===== config.mk =====
export PLATFORM = ihp-sg13g2
export DESIGN_NAME = br_recovery_ctrl
export DESIGN_NICKNAME = d
export VERILOG_FILES = /design/src/rtl/br_recovery_ctrl.sv
export SDC_FILE = /design/constraint.sdc
export NUM_CORES = 1
export LEC_CHECK = 0
export BUFFER_PORTS_ARGS = -buffer_cell sg13g2_buf_1
export CAP_MARGIN = 20
export CORE_ASPECT_RATIO = 1.25
export CORE_MARGIN = 17
export CORE_UTILIZATION = 54
export CTS_CLUSTER_SIZE = 7
export DETAILED_ROUTE_END_ITERATION = 8
export GPL_TIMING_DRIVEN = 0
export MAX_ROUTING_LAYER = Metal4
export PLACE_DENSITY = 0.94
export SYNTH_ARGS = -nofsm -noshare
export SYNTH_HDL_FRONTEND = slang
export SYNTH_SLANG_ARGS = --single-unit

===== constraint.sdc =====
create_clock -name clk -period 3.47 [get_ports clk]
set_clock_uncertainty 0.05 [all_clocks]
set_input_delay 0.694 -clock clk [delete_from_list [all_inputs] [get_ports clk]]
set_output_delay 0.694 -clock clk [all_outputs]
set_load 0.03 [all_outputs]

===== src/rtl/br_recovery_ctrl.sv =====
// Branch-mispredict recovery sequencer: flushes the front end, walks squashed
// ROB entries youngest-first for rename rollback, then redirects the PC.
//
// state    | meaning
// ---------+-----------------------------------------------------------
// IDLE     | no recovery; a front-end jump may flush IF this cycle
// FLUSH    | one cycle, flush IF/ID/IQ
// WALK     | present squashed entries youngest-first to the rename table
// REDIRECT | one cycle, load the PC and reset the ROB tail
module br_recovery_ctrl #(
    parameter int ROB_DEPTH = 16,
    parameter int PTR_W     = 4,
    parameter int PC_W      = 32
) (
    input  logic             clk,
    input  logic             rst,
    input  logic             br_mispredict,
    input  logic [PC_W-1:0]  br_target_pc,
    input  logic [PTR_W-1:0] rob_head_idx,
    input  logic [PTR_W:0]   rob_count,
    input  logic             jp_taken,
    input  logic             walk_ready,
    output logic             busy,
    output logic             if_flush,
    output logic             id_flush,
    output logic             iq_flush,
    output logic             walk_valid,
    output logic [PTR_W-1:0] walk_rob_idx,
    output logic             pc_redirect_valid,
    output logic [PC_W-1:0]  pc_redirect,
    output logic             rob_reset_tail
);

    typedef enum logic [1:0] {S_IDLE, S_FLUSH, S_WALK, S_REDIRECT} state_t;

    localparam logic [PTR_W:0]   CNT_ONE = (PTR_W+1)'(1);
    localparam logic [PTR_W-1:0] PTR_ONE = PTR_W'(1);

    state_t           state, state_nxt;
    logic [PTR_W:0]   walk_cnt;
    logic [PTR_W-1:0] walk_ptr;
    logic [PC_W-1:0]  target_q;
    logic [PTR_W-1:0] youngest_idx;

    // Truncation to PTR_W bits is the mod-ROB_DEPTH wrap; count==ROB_DEPTH folds to 0.
    assign youngest_idx = rob_head_idx + rob_count[PTR_W-1:0] - PTR_ONE;

    always_ff @(posedge clk or posedge rst) begin
        if (rst) begin
            state    <= S_IDLE;
            walk_cnt <= '0;
            walk_ptr <= '0;
            target_q <= '0;
        end else begin
            state <= state_nxt;
            if (state == S_IDLE && br_mispredict) begin
                target_q <= br_target_pc;
                walk_cnt <= rob_count - CNT_ONE;
                walk_ptr <= youngest_idx;
            end else if (state == S_WALK && walk_ready) begin
                walk_cnt <= walk_cnt - CNT_ONE;
                walk_ptr <= walk_ptr - PTR_ONE;
            end
        end
    end

    always_comb begin
        state_nxt         = state;
        busy              = 1'b0;
        if_flush          = 1'b0;
        id_flush          = 1'b0;
        iq_flush          = 1'b0;
        walk_valid        = 1'b0;
        walk_rob_idx      = '0;
        pc_redirect_valid = 1'b0;
        pc_redirect       = '0;
        rob_reset_tail    = 1'b0;
        case (state)
            S_IDLE: begin
                if_flush = jp_taken;
                if (br_mispredict) state_nxt = S_FLUSH;
            end
            S_FLUSH: begin
                busy      = 1'b1;
                if_flush  = 1'b1;
                id_flush  = 1'b1;
                iq_flush  = 1'b1;
                state_nxt = (walk_cnt != '0) ? S_WALK : S_REDIRECT;
            end
            S_WALK: begin
                busy         = 1'b1;
                walk_valid   = 1'b1;
                walk_rob_idx = walk_ptr;
                if (walk_ready && walk_cnt == CNT_ONE) state_nxt = S_REDIRECT;
            end
            S_REDIRECT: begin
                busy              = 1'b1;
                pc_redirect_valid = 1'b1;
                pc_redirect       = target_q;
                rob_reset_tail    = 1'b1;
                state_nxt         = S_IDLE;
            end
            default: state_nxt = S_IDLE;
        endcase
    end

endmodule


===== ihp-sg13g2_excerpts/config.mk =====
# Some lines of ihp-sg13g2/config.mk
# A value set with ?= is a default, which the design's own settings replace.
export DONT_USE_CELLS += \
sg13g2_lgcp_1 \
sg13g2_sighold \
sg13g2_slgcp_1 \
sg13g2_dfrbp_2
export MIN_ROUTING_LAYER    ?= Metal2
export MAX_ROUTING_LAYER    ?= Metal5

===== ihp-sg13g2_excerpts/tech.lef =====
# Some lines of ihp-sg13g2/lef/sg13g2_tech.lef
LAYER Metal2
  TYPE ROUTING ;
  DIRECTION VERTICAL ;
  PITCH 0.48 ;
  WIDTH 0.20 ;
END Metal2
LAYER Metal3
  TYPE ROUTING ;
  DIRECTION HORIZONTAL ;
  PITCH 0.42 ;
  WIDTH 0.20 ;
END Metal3
LAYER Metal4
  TYPE ROUTING ;
  DIRECTION VERTICAL ;
  PITCH 0.48 ;
  WIDTH 0.20 ;
END Metal4
LAYER Metal5
  TYPE ROUTING ;
  DIRECTION HORIZONTAL ;
  PITCH 0.42 ;
  WIDTH 0.20 ;
END Metal5
# Some lines of ihp-sg13g2/lef/sg13g2_stdcell.lef
SITE CoreSite
  CLASS CORE ;
  SIZE 0.48 BY 3.78 ;
END CoreSite

===== ihp-sg13g2_excerpts/setRC.tcl =====
# Some lines of ihp-sg13g2/setRC.tcl
# Resistance in kohm and capacitance in pF, per um of wire. Final timing uses extracted values instead.
set_layer_rc -layer Metal2 -resistance 2.53519E-03 -capacitance 1.69121E-04
set_layer_rc -layer Metal3 -resistance 1.54329E-03 -capacitance 1.82832E-04
set_layer_rc -layer Metal4 -resistance 6.31424E-04 -capacitance 1.66454E-04
set_layer_rc -layer Metal5 -resistance 6.84051E-04 -capacitance 8.57431E-05
set_wire_rc -signal -resistance 2.07259E-03 -capacitance 1.73072E-04
set_wire_rc -clock -resistance 2.48603E-03 -capacitance 1.44812E-04

===== ihp-sg13g2_excerpts/cells.lib =====
/* Excerpt of the cell library that the flow read, with its values unchanged. Cells: for some kinds
   of gate, the type with the most total area after synthesis of the first run. It also covers part
   of the worst setup path after synthesis of the first run. Some of that path's arcs have their
   delay table, in full. Other cells, attributes and tables are omitted. */
/* ihp-sg13g2/lib/sg13g2_stdcell_typ_1p20V_25C.lib */
library (sg13g2_stdcell_typ_1p20V_25C) {
  delay_model : table_lookup;
  capacitive_load_unit (1,pf);
  leakage_power_unit : "1pW";
  time_unit : "1ns";
  voltage_unit : "1V";
  input_threshold_pct_fall : 50;
  input_threshold_pct_rise : 50;
  nom_temperature : 25;
  nom_voltage : 1.2;
  output_threshold_pct_fall : 50;
  output_threshold_pct_rise : 50;
  slew_lower_threshold_pct_fall : 20;
  slew_lower_threshold_pct_rise : 20;
  slew_upper_threshold_pct_fall : 80;
  slew_upper_threshold_pct_rise : 80;
  operating_conditions (sg13g2_stdcell_typ_1p20V_25C) {
    process : 1;
    temperature : 25;
    voltage : 1.2;
  }
  lu_table_template (TIMING_DELAY_7x7ds1) {
    variable_1 : input_net_transition;
    variable_2 : total_output_net_capacitance;
  }
  cell (sg13g2_a21oi_1) {
    area : 9.072;
    pin (Y) {
      direction : "output";
      function : "!((A1*A2)+B1)";
      max_capacitance : 0.3;
      timing () {
        related_pin : "A2";
        timing_sense : negative_unate;
        timing_type : combinational;
        cell_rise (TIMING_DELAY_7x7ds1) {
          index_1 ("0.0186, 0.0966, 0.174, 0.3294, 0.6408, 1.263, 2.5074");
          index_2 ("0.001, 0.0234, 0.039, 0.0648, 0.108, 0.18, 0.3");
          values ( \
            "0.0549455, 0.186451, 0.276798, 0.42621, 0.675843, 1.09195, 1.7847", \
            "0.0831245, 0.219637, 0.310125, 0.459486, 0.709508, 1.12567, 1.81979", \
            "0.100136, 0.247476, 0.338835, 0.488364, 0.738427, 1.15533, 1.84734", \
            "0.12236, 0.296557, 0.393826, 0.546295, 0.796906, 1.21322, 1.90683", \
            "0.149599, 0.375366, 0.487611, 0.654506, 0.914106, 1.33362, 2.02739", \
            "0.180584, 0.486707, 0.627909, 0.826543, 1.11728, 1.56075, 2.26428", \
            "0.221985, 0.635455, 0.826465, 1.08257, 1.43728, 1.94731, 2.70578" \
          );
        }
      }
    }
    pin (A1) {
      direction : "input";
      capacitance : 0.00301392;
    }
    pin (A2) {
      direction : "input";
      capacitance : 0.00304949;
    }
    pin (B1) {
      direction : "input";
      capacitance : 0.00287829;
    }
  }
  cell (sg13g2_and2_1) {
    area : 9.072;
    cell_leakage_power : 137.61;
    pin (X) {
      direction : "output";
      function : "(A*B)";
      max_capacitance : 0.3;
    }
    pin (A) {
      direction : "input";
      capacitance : 0.00254256;
    }
    pin (B) {
      direction : "input";
      capacitance : 0.00253612;
    }
  }
  cell (sg13g2_dfrbpq_1) {
    area : 48.9888;
    cell_leakage_power : 510.516;
    pin (Q) {
      direction : "output";
      function : "IQ";
      max_capacitance : 0.3;
    }
    pin (CLK) {
      direction : "input";
      capacitance : 0.00276968;
    }
    pin (D) {
      direction : "input";
      capacitance : 0.00141962;
    }
    pin (RESET_B) {
      direction : "input";
      capacitance : 0.00508666;
    }
    ff (IQ,IQN) {
      clear : "RESET_B'";
      clocked_on : "CLK";
      next_state : "D";
    }
  }
  cell (sg13g2_inv_1) {
    area : 5.4432;
    pin (Y) {
      direction : "output";
      function : "!(A)";
      max_capacitance : 0.3;
      timing () {
        related_pin : "A";
        timing_sense : negative_unate;
        timing_type : combinational;
        cell_fall (TIMING_DELAY_7x7ds1) {
          index_1 ("0.0186, 0.0966, 0.174, 0.3294, 0.6408, 1.263, 2.5074");
          index_2 ("0.001, 0.0234, 0.039, 0.0648, 0.108, 0.18, 0.3");
          values ( \
            "0.0198838, 0.0721482, 0.106608, 0.163526, 0.258838, 0.417664, 0.68239", \
            "0.0396842, 0.11785, 0.155482, 0.21366, 0.309006, 0.467732, 0.732414", \
            "0.0504068, 0.151895, 0.196172, 0.259858, 0.357974, 0.517016, 0.781368", \
            "0.0639681, 0.20284, 0.259958, 0.33725, 0.447722, 0.613551, 0.87889", \
            "0.0825663, 0.278092, 0.355484, 0.457674, 0.59548, 0.788178, 1.07181", \
            "0.10692, 0.382434, 0.493138, 0.633677, 0.820791, 1.06594, 1.40599", \
            "0.138582, 0.518518, 0.678865, 0.883179, 1.1421, 1.4823, 1.92415" \
          );
        }
      }
    }
    pin (A) {
      direction : "input";
      capacitance : 0.00286745;
    }
  }
  cell (sg13g2_mux2_1) {
    area : 18.144;
    cell_leakage_power : 246.339;
    pin (X) {
      direction : "output";
      function : "(!S*A0)+(S*A1)";
      max_capacitance : 0.3;
    }
    pin (A0) {
      direction : "input";
      capacitance : 0.00278055;
    }
    pin (A1) {
      direction : "input";
      capacitance : 0.00288461;
    }
    pin (S) {
      direction : "input";
      capacitance : 0.00505031;
    }
  }
}

======== Yosys cells after proc, flatten, opt, wreduce, memory -nomap -nowiden ========
Index checks and enable logic that the tools add are counted.
operators by class
  add/subtract/negate cells ............... 5
  equality and inequality tests ........... 6
  muxes and demuxes ....................... 15
  reduce and logical (&&, ||, !) cells .... 8
operators with widths
  cell                                                                count
  32-bit 2-to-1 mux                                                   1
  4-bit 2-to-1 mux                                                    3
  5-bit 2-to-1 mux                                                    2
  5-bit by 1-bit subtractor with 5-bit output, second input constant  2
  2-bit one-hot mux with 4 select lines                               1
  4-bit by 1-bit subtractor with 4-bit output, second input constant  2
  5-bit by 1-bit == test with 1-bit output, second input constant     1
  1-bit 2-to-1 mux                                                    5
  5-bit nonzero test                                                  1
  4-bit adder                                                         1
  2-bit == test, second input constant                                2
  2-bit 2-to-1 mux                                                    2
  1-bit logical AND                                                   3
  3-bit OR reduction                                                  1
  2-bit by 1-bit == test with 1-bit output, second input constant     1
  2-bit logical NOT                                                   1
  2-bit by 1-bit != test with 1-bit output, second input constant     1
  2-bit != test, second input constant                                1
  1-bit one-hot mux with 2 select lines                               1
  2-bit AND reduction                                                 1
  2-bit nonzero test                                                  1
word-level totals
  bits in registers ....................... 43
  bits of input ports ..................... 46
  word-level logic and storage cells ...... 38

======== Logic depth before layout (Yosys ltp) ========
Gate-level depths: netlist of the first run.
  depth in word-level cells ............... 4
  mapped depth ............................ 6
  mapped depth without buffers ............ 4

======== Worst setup path after synthesis of the first run ========
OpenSTA, ideal clock, no wires.
  path type ............................... input port to output port
  start point ............................. input jp_taken
  end point ............................... output if_flush
  arrival ................................. 0.935 ns
  slack ................................... 1.791 ns
  cell stages on the path ................. 2
  cells stage by stage .................... inv_1 > a21oi_1
on the way
  cells in the longest elaborated chain, start to end .. 1
RTL lines
  what                                   RTL line  source
  from (decl)                            21        input logic jp_taken,
  1-bit one-hot mux with 2 select lines  78        case (state)
  to (decl)                              24        output logic if_flush,
No other way between the ends.

======== Worst setup path in the final report of the first run ========
  start point ............................. register state[1]
  end point ............................... output pc_redirect[20]
on the way
  cells in the longest elaborated chain, start to end .. 2
RTL lines
  what                    RTL line  source
  from (decl)             39        state_t state, state_nxt;
  from (signal assigned)  55        state <= state_nxt;
  2-bit == test           78
  32-bit 2-to-1 mux       78
  to (decl)               30        output logic [PC_W-1:0] pc_redirect,
No other way between the ends.

======== The excerpt's cells in the synthesized netlist of the first run ========
cells by type
  library cell      count  area of all instances (um^2)
  dfrbpq_1          43     2,106.5
  mux2_1            33     598.8
  and2_1            38     344.7
  a21oi_1           4      36.3
  inv_1             5      27.2
  other types (25)  78     894.5
  all cells         201    4,008.0

======== Slew, load and delay along the worst setup path after synthesis of the first run ========
OpenSTA, ideal clock, no wires.
start of the path
  path type ............................... input port to output port
  arrival at the input port ............... 0.6940 ns
arcs
  library cell  timing arc  edge in and out  input transition (ns)  load capacitance (pF)  arc delay (ns)
  inv_1         A -> Y      rise -> fall     0.0000                 0.0030                 0.0193
  a21oi_1       A2 -> Y     fall -> rise     0.0127                 0.0300                 0.2221
at the end point
  arrival ................................. 0.9354 ns
  required time ........................... 2.7260 ns
  slack ................................... 1.7906 ns

==> summary.md, run 1 <==
| Metric | Value |
|---|---|
| Outcome | `finished clean` |
| Post-CTS Setup Bufs | `0` |
| Syn_area_per_cell | `approximately 20 um2` |
| Crit-path most repeated cell | `buf_1` |
| First-pass GRT wire length | `between 10,000 and 15,000 um` |
| Fill count | `approximately 330` |
| Worst hold path class | `reg -> reg` |
| TNS Setup | `0 ns` |
| DR top layer | `Metal4` |
| Sequential cell area | `approximately 2100 um2` |
| Max Cap Viol | `0` |
| Relative slew margins | `0.890` |
| Post-DP HPWL | `roughly 6600 um` |
| Worst path slowest cell | `dfrbpq_1` |
| Clock Latency Late Sink | `around 0.22 ns` |
| H-Tree Depth | `3` |
| Top-count cell post-synth | `dfrbpq_1` |
| FF-to-FF path depth | `6` |
| Largest net degree at the start of global routing | `9` |
| Syn. warnings | `1` |
| TritonCTS clock tree | `done` |
| Sequential-to-total area share from yosys stat | `0.526` |
| Crit Path Max Fanout | `8` |
| Critical Path AT | `about 1.3 ns` |
| Reg2reg setup slack | `approximately 2.3 ns` |
| Tap cells | `0` |
| Reg2reg end | `target_q[1]` |
| Startpoint types | `register` |
| Crit path capture | `pc_redirect[20]` |
| Period utilisation layout | `0.582` |
| Die width | `between 100 and 150 um` |
| Wire length on Metal2 | `around 4700 um` |
| Simple-Gate Fraction of Synth Area | `0.183` |
| RSZ-0062 raised after global routing | `no` |
| Initial DRC count | `50` |
| Hold Fails Final Rpt | `0` |
| All-Layer GR Usage | `0.108` |
| WP buf/inv | `4` |
| CP cell instances | `and2_1, buf_1, buf_2, buf_1, and2_1, buf_1` |
| Crit path from | `state[1]` |
| Core area | `between 6000 and 7000 um2` |
| Share of layout cells above drive strength 1 | `0.0784` |
| Origin of the critical flop-to-flop path | `state[1]` |
| Post-Synthesis Cells | `201` |
| WP data required | `around 2.7 ns` |
| Fmax achieved | `roughly 0.50 GHz` |
| Most area-hungry cell type in the Yosys netlist | `dfrbpq_1` |
| Xor/xnor cell area share of the yosys netlist | `0.0507` |
| Routed length per instance | `around 25 um` |
| Yosys reg bits | `43` |
| Area Growth Syn to Fin | `22.8%` |
| DIE AREA | `14,500 um2` |
| Portion of netlist area occupied by mux cells | `0.149` |
| Vias | `about 1,700` |
| Row count | `24` |
| Area of the multi-input gates | `approximately 1700 um2` |
| Pleak | `around 150 nW` |
| Peak VDD IR | `~0.0028 V` |
| Largest family of logic cells by synthesized area | `simple AND/OR/NAND/NOR gates` |
| Post-route DRC | `0` |
| Initial Utilization | `0.579` |
| Num ports | `89` |
| Most common flop cell mapped by yosys | `dfrbpq_1` |
| Final worst slack | `roughly 1.5 ns` |
| Total global routing overflow | `0` |
| DR WL Metal4 | `about 72 um` |
| WS Path Type | `reg -> out` |
| Hold-fix buffers at CTS | `0` |
| Yosys cell types | `30` |
| Antenna viol nets, final | `0` |
| Cts bufs inserted | `9` |
| Compound-Gate Fraction of Synth Area | `0.0434` |
| CTS root buffer | `buf_4` |
| Final setup fails | `0` |
| Reg clk slew, reported paths | `0.04 ns` |
| Initial antenna violation count | `0` |
| Tightest Pin Transition | `0.275 ns` |
| DR pass1 iterations | `4` |
| CP Depth | `6` |
| CP peak stage delay | `around 0.26 ns` |
| Synth top area share | `0.526` |
| Die height | `~130 um` |
| Metal3 WL | `around 3200 um` |
| Pins over their fanout limit | `0` |
| Ant diodes | `0` |
| Delay-heaviest family, CP | `buffers and inverters` |
| Final WL | `7940 um` |
| Synthesized area | `4010 um2` |
| Vias in the first global route | `1,838` |
| Clk sinks | `43` |
| Place WS | `1.69 ns` |
| Pwr dens | `just under 400 nW/um2` |
| Area contributors post-synth | `dfrbpq_1 (53%), mux2_1 (15%), and2_1 (8.6%), xnor2_1 (3.3%), o21ai_1 (2.5%)` |
| CP Capture Type | `output port` |
| Max-slew violations | `0` |
| Most frequent cells after synthesis | `dfrbpq_1 (43), and2_1 (38), mux2_1 (33), o21ai_1 (11), xnor2_1 (9)` |
| Clock tree buffer depth | `2` |
| Vias per inst | `approximately 5.3` |
| Final min period | `2.02 ns` |
| GPL Wtd Cong | `~0.65` |
| Syn Nets | `247` |
| Port Buffers | `87` |
| Post-CTS Resized | `0` |
| Fin nets | `between 300 and 400` |
## flip-flops by register name (all words and copies together) (netlist names)
signal,flops
walk_cnt,5
target_q,32
walk_ptr,4
state,2
## cell families (layout without fill, tap and decap cells)
logic type	count (synthesis)	count (layout)
DFF	43	43
AOI/OAI and AO/OA	18	18
muxes	33	33
xor gates and xnor gates	14	14
and+or+nand+nor	75	75
buffers and inverters	18	136
## worst min-delay path by stage
stage                  from      endpoint  slack [ns]  depth (start not counted)
2_1_floorplan   walk_cnt[2]   walk_cnt[2]        0.22                          2
3_3_place_gp    walk_cnt[2]   walk_cnt[2]        0.23                          2
3_5_place_dp    target_q[6]   target_q[6]        0.26                          1
4_1_cts        target_q[19]  target_q[19]        0.27                          1
5_1_grt         target_q[3]   target_q[3]        0.28                          1
6_report       target_q[19]  target_q[19]        0.27                          1
## power by group
part           switching (mW)  internal, mW  total, mW
registers               0.102          1.01       1.11
logic                   0.309         0.298      0.607
clock network           0.106        0.0995      0.206
## cell type report
class / count / area share
inverters: 5 / 0.00553
multi-input cells: 140 / 0.347
flip-flops and latches: 43 / 0.428
clock inverters: 5 / 0.00553
plain buffers: 13 / 0.0336
repair buffers: 104 / 0.153
clock buffers: 9 / 0.0265
## cell usage in the layout (no fill, tap or decap), types with 4 or more instances in the layout
| cell type | synthesis | routed |
|---|---|---|
| xor2_1 | 5 | 5 |
| buf_4 | 2 | 11 |
| and2_1 | 38 | 38 |
| inv_1 | 5 | 10 |
| buf_2 | 4 | 4 |
| dfrbpq_1 | 43 | 43 |
| a21oi_1 | 4 | 4 |
| o21ai_1 | 11 | 11 |
| nor3_1 | 4 | 4 |
| mux2_1 | 33 | 33 |
| nor2_1 | 7 | 7 |
| xnor2_1 | 9 | 9 |
| nand2_1 | 6 | 6 |
| buf_1 | 4 | 108 |
## stage by stage
| step | instances | utilization | instance area [um2] | power (mW) | hold slack (ns) |
|---|---|---|---|---|---|
| floorplan | 201 | - | 4010 | 1.55 | 0.220 |
| global placement | 288 | 0.670 | 4640 | 1.69 | 0.233 |
| detailed placement | 305 | 0.688 | 4760 | 1.73 | 0.258 |
| CTS | 319 | 0.711 | 4920 | 1.94 | 0.271 |
| global route | 319 | 0.711 | 4920 | 2.03 | 0.277 |
| finish | 319 | 0.711 | 4920 | 1.92 | 0.268 |
## worst reg2reg max path: cells and delay by family (launching register included)
family | cells | stage delay [ns]
DFF | 1 | 0.24
buffers and inverters | 3 | 0.35
muxes | 1 | 0.22
and+or+nand+nor | 2 | 0.24
## layer usage
layer   up-vias  GRT usage
Metal3       15      0.113
Metal2      734      0.209
Metal1      946          -
Metal4        0    0.00129
Metal5        -          -
(Power assumes the default switching activity.)
==> run 2: changes to the inputs <==
--- a/config.mk
+++ b/config.mk
@@ -9,12 +9,12 @@
 export CAP_MARGIN = 20
 export CORE_ASPECT_RATIO = 1.25
 export CORE_MARGIN = 17
-export CORE_UTILIZATION = 54
+export CORE_UTILIZATION = 46
 export CTS_CLUSTER_SIZE = 7
 export DETAILED_ROUTE_END_ITERATION = 8
 export GPL_TIMING_DRIVEN = 0
 export MAX_ROUTING_LAYER = Metal4
-export PLACE_DENSITY = 0.94
+export PLACE_DENSITY = 0.86
 export SYNTH_ARGS = -nofsm -noshare
 export SYNTH_HDL_FRONTEND = slang
 export SYNTH_SLANG_ARGS = --single-unit
==> constraint.sdc (replaced) <==
create_clock -name clk -period 1.75 [get_ports clk]
set_clock_uncertainty 0.05 [all_clocks]
set_input_delay 0.35 -clock clk [delete_from_list [all_inputs] [get_ports clk]]
set_output_delay 0.35 -clock clk [all_outputs]
set_load 0.03 [all_outputs]
==> run 2 against run 1 <==
Net effect:
- sequential power is 97% higher
- worst setup slack worse by 1.3 ns
- sequential share of layout area hardly changed
- first-iteration DRC count is 68% higher
- critical path type unchanged
- largest cell class unchanged
==> summary.md, run 2 (synthesized netlist as in run 1, its figures left out) <==
| Metric | Value |
|---|---|
| Commonest cells after routing, fill and taps aside | `buf_1 (102), dfrbpq_1 (42), and2_1 (38)` |
| Layout Cell Area excl Fill | `approximately 5000 um2` |
| Peak VDD IR | `roughly 0.010 V` |
| Clock Latency Late Sink | `0.23 ns` |
| Row count | `27` |
| Die height | `about 140 um` |
| Fill count | `~460` |
| Port Buffers | `between 80 and 90` |
| Area of the multi-input gates | `roughly 1700 um2` |
| DIE AREA | `about 16,000 um2` |
| Tot Pwr | `roughly 3.8 mW` |
| WS Path Type | `reg -> out` |
| RSZ-0062 raised after global routing | `no` |
| CTS root buffer | `buf_4` |
| Min Hold Slack | `0.248 ns` |
| Antenna viol nets, final | `0` |
| Initial antenna violation count | `0` |
| GPL Wtd Cong | `0.645` |
| Pwr dens | `slightly below 800 nW/um2` |
| Total global routing overflow | `0` |
| First-pass GRT wire length | `between 10,000 and 15,000 um` |
| Final WL | `between 7000 and 8000 um` |
| TNS Setup | `0 ns` |
| Initial DRC count | `between 80 and 90` |
| Tap cells | `0` |
| Startpoint types | `register` |
| Core area | `about 8500 um2` |
| Reg2reg setup slack | `between 0.5 and 0.6 ns` |
| Largest net degree at the start of global routing | `9` |
| Final min period | `1.56 ns` |
| CP cell instances | `and2_1, buf_1, buf_2, and2_1, buf_1` |
| Period utilisation layout | `0.892` |
| Share of layout cells above drive strength 1 | `0.0975` |
| TritonCTS clock tree | `done` |
| WP data required | `about 1.4 ns` |
| Origin of the critical flop-to-flop path | `state[0]` |
| Relative slew margins | `0.885` |
| Reg2reg end | `target_q[4]` |
| Worst hold path class | `reg -> reg` |
| Metal3 WL | `roughly 3300 um` |
| H-Tree Depth | `3` |
| Routed length per instance | `24.2 um` |
| Hold Fails Final Rpt | `0` |
| Die width | `roughly 120 um` |
| Fmax achieved | `0.641 GHz` |
| Sequential cell area | `around 2100 um2` |
| FF-to-FF path depth | `6` |
| Pins over their fanout limit | `0` |
| Final setup fails | `0` |
| Clock tree buffer depth | `2` |
| Critical Path AT | `about 1.2 ns` |
| Wire length on Metal2 | `between 4000 and 5000 um` |
| Reg clk slew, reported paths | `~0.05 ns` |
| Worst path slowest cell | `dfrbpq_1` |
| DR pass1 iterations | `4` |
| Crit path from | `state[0]` |
| Crit Path Max Fanout | `8` |
| DR WL Metal4 | `approximately 30 um` |
| Vias in the first global route | `1,843` |
| CP peak stage delay | `roughly 0.24 ns` |
| Clk sinks | `43` |
| WP buf/inv | `3` |
| Largest register FFs | `32` |
| Max Cap Viol | `0` |
| Top Registers | `target_q: 32 flops, walk_cnt: 5 flops, walk_ptr: 4 flops` |
| Commonest non-fill, non-tap cell in the layout | `buf_1` |
| Max-slew violations | `0` |
| Pleak | `between 200 and 300 nW` |
| All-Layer GR Usage | `0.0973` |
| Delay-heaviest family, CP | `buffers and inverters` |
| Post-route DRC | `0` |
| Area Growth Syn to Fin | `22.9%` |
| Cts bufs inserted | `9` |
| Vias per inst | `~5.3` |
| Crit path capture | `pc_redirect[2]` |
| CP Capture Type | `output port` |
| Fin nets | `361` |
| Vias | `1,674` |
| Initial Utilization | `0.473` |
| Tightest Pin Transition | `about 0.29 ns` |
| Area post-placement | `~4800 um2` |
| Num ports | `slightly below 90` |
| Ant diodes | `0` |
| Post-DP HPWL | `around 6400 um` |
| CP Depth | `5` |
| Outcome | `finished clean` |
| Top reg by flops | `target_q` |
[run 2: cell types whose count changed in the layout (fill, tap and decap cells not counted), sizes merged]
| cell | change |
|---|---|
| buf | -1 |
[run 2: worst min-delay path by stage]
stage	start	endpoint	slack, ns	cells after the start
after global routing	br_target_pc[25]	target_q[25]	0.23	2
after CTS	walk_ready	state[0]	0.24	3
after detailed placement	walk_cnt[2]	walk_cnt[2]	0.24	2
after floorplan	walk_cnt[2]	walk_cnt[2]	0.22	2
after global placement	walk_cnt[2]	walk_cnt[2]	0.23	2
final	walk_cnt[2]	walk_cnt[2]	0.25	2
[run 2: layout make-up]
type	instances	share of cell area
flip-flops and latches	43	0.428
clock buffers	9	0.0265
plain buffers	12	0.0321
clock inverters	5	0.00553
repair buffers	104	0.155
inverters	5	0.00553
multi-input cells	140	0.347
[run 2: tightest hold or removal path: stages, from the launching register on]
cell	delay, ns
dfrbpq_1	0.18
nand2_1	0.04
o21ai_1	0.05
[run 2: per-stage QoR]
stage / setup slack (ns) / instances / utilization
4_1_cts: 0.00497 / 319 / 0.581
3_5_place_dp: 0.276 / 305 / 0.562
5_1_grt: 0.0513 / 318 / 0.581
2_1_floorplan: 0.392 / 201 / -
3_3_place_gp: 0.0823 / 288 / 0.547
6_report: 0.190 / 318 / 0.581
[run 2: what timing repair did]
action | 4_1_cts | 5_1_grt
setup buffers | 0 | 0
gates resized for setup | 0 | 6
setup endpoints to repair | 0 | 23
hold buffers | 0 | 0
[run 2: metal layers]
layer | GRT usage | share of wire
Metal3 | 0.106 | 0.43
Metal2 | 0.183 | 0.56
Metal5 | - | 0
Metal4 | 0 | 0.0039
[run 2: power breakdown]
| group | total, mW | switching, mW | internal [mW] |
|---|---|---|---|
| clock network | 0.413 | 0.215 | 0.197 |
| registers | 2.19 | 0.193 | 2.00 |
| logic | 1.21 | 0.611 | 0.595 |
==> run 3: changes to the inputs <==
==> constraint.sdc (replaced) <==
create_clock -name clk -period 1.75 [get_ports clk]
set_clock_uncertainty 0.05 [all_clocks]
set_input_delay 0.35 -clock clk [delete_from_list [all_inputs] [get_ports clk]]
set_output_delay 0.35 -clock clk [all_outputs]
set_load 0.01 [all_outputs]
==> run 3 against run 2 <==
Net effect:
- utilization is essentially flat
- sequential cell count did not move
- wire length barely moved
- total power decreased by 4.2%
- critical path type unchanged
- largest cell class unchanged
- largest power group unchanged
==> summary.md, run 3 (synthesized netlist as in run 1, its figures left out) <==
| Metric | Value |
|---|---|
| Outcome | `finished clean` |
| Commonest non-fill, non-tap cell in the layout | `buf_1` |
| Post-CTS Resized | `0` |
| Pins over their fanout limit | `0` |
| Worst path slowest cell | `dfrbpq_1` |
| Largest register FFs | `32` |
| TNS Setup | `0 ns` |
| Area of the multi-input gates | `roughly 1700 um2` |
| Fmax achieved | `around 0.63 GHz` |
| Min Hold Slack | `between 0.2 and 0.25 ns` |
| Max Cap Viol | `0` |
| Total global routing overflow | `0` |
| Layout Cell Area excl Fill | `approximately 4900 um2` |
| Reg2reg setup slack | `0.54 ns` |
| Clk sinks | `43` |
| Share of layout cells above drive strength 1 | `0.0878` |
| Vias | `1,674` |
| Crit-path most repeated cell | `buf_1` |
| First-pass GRT wire length | `12,500 um` |
| Period utilisation layout | `0.905` |
| Cts bufs inserted | `9` |
| Post-DP HPWL | `~6400 um` |
| Pwr dens | `741 nW/um2` |
| Startpoint types | `register` |
| Hold Fails Final Rpt | `0` |
| Commonest cells after routing, fill and taps aside | `buf_1 (105), dfrbpq_1 (43), and2_1 (38)` |
| Clock tree buffer depth | `2` |
| Antenna viol nets, final | `0` |
| Tightest Pin Transition | `about 0.29 ns` |
| Comb pwr share | `0.286` |
| Max-slew violations | `0` |
| Vias per inst | `approximately 5.2` |
| WS Path Type | `reg -> out` |
| CP peak stage delay | `~0.26 ns` |
| Peak VDD IR | `around 0.0098 V` |
| Pleak | `roughly 250 nW` |
| Post-CTS Setup Bufs | `0` |
| Final Instance Count excl. Fillers | `319` |
| Top Registers | `target_q: 32 flops, walk_cnt: 5 flops, walk_ptr: 4 flops` |
| WP buf/inv | `4` |
| Final WL | `between 7000 and 8000 um` |
| Ant diodes | `0` |
| Relative slew margins | `0.884` |
| Die width | `around 120 um` |
| Power Internal | `about 2.8 mW` |
| Clock Latency Late Sink | `~0.23 ns` |
| Sw power | `862 uW` |
| Final setup fails | `0` |
| Post-route DRC | `0` |
| Area post-placement | `between 4000 and 5000 um2` |
| Sequential cell area | `2110 um2` |
| Row count | `27` |
| Seq pwr share | `0.601` |
| H-Tree Depth | `3` |
| Worst hold path class | `in -> reg` |
| Delay-heaviest family, CP | `buffers and inverters` |
| Critical Path AT | `around 1.2 ns` |
| Core area | `approximately 8500 um2` |
| Num ports | `slightly below 90` |
| RSZ-0062 raised after global routing | `no` |
| Final min period | `about 1.6 ns` |
| Reg clk slew, reported paths | `approximately 0.05 ns` |
| Placed Cells | `about 300` |
| Vias in the first global route | `between 1,500 and 2,000` |
| Initial DRC count | `roughly 100` |
| Largest net degree at the start of global routing | `9` |
| WP data required | `around 1.4 ns` |
| Net Sw Frac | `0.236` |
| Fin nets | `between 300 and 400` |
| Crit Path Max Fanout | `8` |
| Top reg by flops | `target_q` |
| Routed length per instance | `between 20 and 25 um` |
| Fill count | `roughly 460` |
| CP Capture Type | `output port` |
| DIE AREA | `roughly 16,000 um2` |
| Hold-fix buffers at CTS | `0` |
| GPL Wtd Cong | `0.645` |
| CTS root buffer | `buf_4` |
| Clock share of power | `0.113` |
| Tap cells | `0` |
| Port Buffers | `87` |
| Initial antenna violation count | `0` |
| DR pass1 iterations | `4` |
| Area Growth Syn to Fin | `22.9%` |
| CP cell instances | `and2_1, buf_1, buf_1, buf_2, and2_1, buf_1` |
| Initial Utilization | `0.473` |
| All-Layer GR Usage | `0.0973` |
| Die height | `138 um` |
| TritonCTS clock tree | `done` |
## run 3: cell types whose count changed in the layout (fill, tap and decap cells not counted)
cell and delta:
buf_1 +3, buf_2 -2, dfrbpq_1 +1, dfrbpq_2 -1
## run 3: metal layers
metal,global-route usage,vias up,wire [um]
Metal3,0.106,2,3340
Metal5,-,-,0
Metal4,0,0,3
Metal2,0.183,726,4350
Metal1,-,946,-
## run 3: path summary, 6_finish.rpt
kind | from | to | cells after the start
max in group asynchronous | rst | walk_ptr[2] | 4
min in group asynchronous | rst | walk_ptr[1] | 3
worst min register to register | walk_cnt[2] | walk_cnt[2] | 2
worst max register to register | state[1] | target_q[4] | 6
worst max-delay path | state[1] | pc_redirect[2] | 6
worst min-delay path | walk_ready | state[0] | 3
## run 3: final cells by class
cell class,count,area share
Buffer,13,0.0335
Clock buffer,9,0.0265
Clock inverter,5,0.00552
Inverter,5,0.00552
Multi-Input combinational cell,140,0.347
Sequential cell,43,0.428
Timing Repair Buffer,104,0.154
## run 3: metrics by stage
| stage | worst slack, ns | utilization | total power [mW] |
|---|---|---|---|
| 6_report | 0.167 | 0.581 | 3.65 |
| 3_3_place_gp | 0.0823 | 0.547 | 3.20 |
| 4_1_cts | 0.0625 | 0.581 | 3.68 |
| 2_1_floorplan | 0.392 | - | 2.92 |
| 3_5_place_dp | 0.334 | 0.562 | 3.26 |
| 5_1_grt | 0.0251 | 0.581 | 3.88 |
## run 3: power groups by stage
stage	logic (mW)	clock network, mW	registers [mW]
after floorplan	0.766	0	2.15
after global placement	1.01	0	2.19
after detailed placement	1.05	0	2.21
after CTS	1.06	0.424	2.20
after global routing	1.16	0.475	2.24
final	1.04	0.413	2.19
## run 3: tightest hold or removal path, delay by kind of cell
| family | cells | cell delay [ns] |
|---|---|---|
| simple gates | 1 | 0.05 |
| compound gates | 1 | 0.04 |
| buf+inv | 1 | 0.06 |
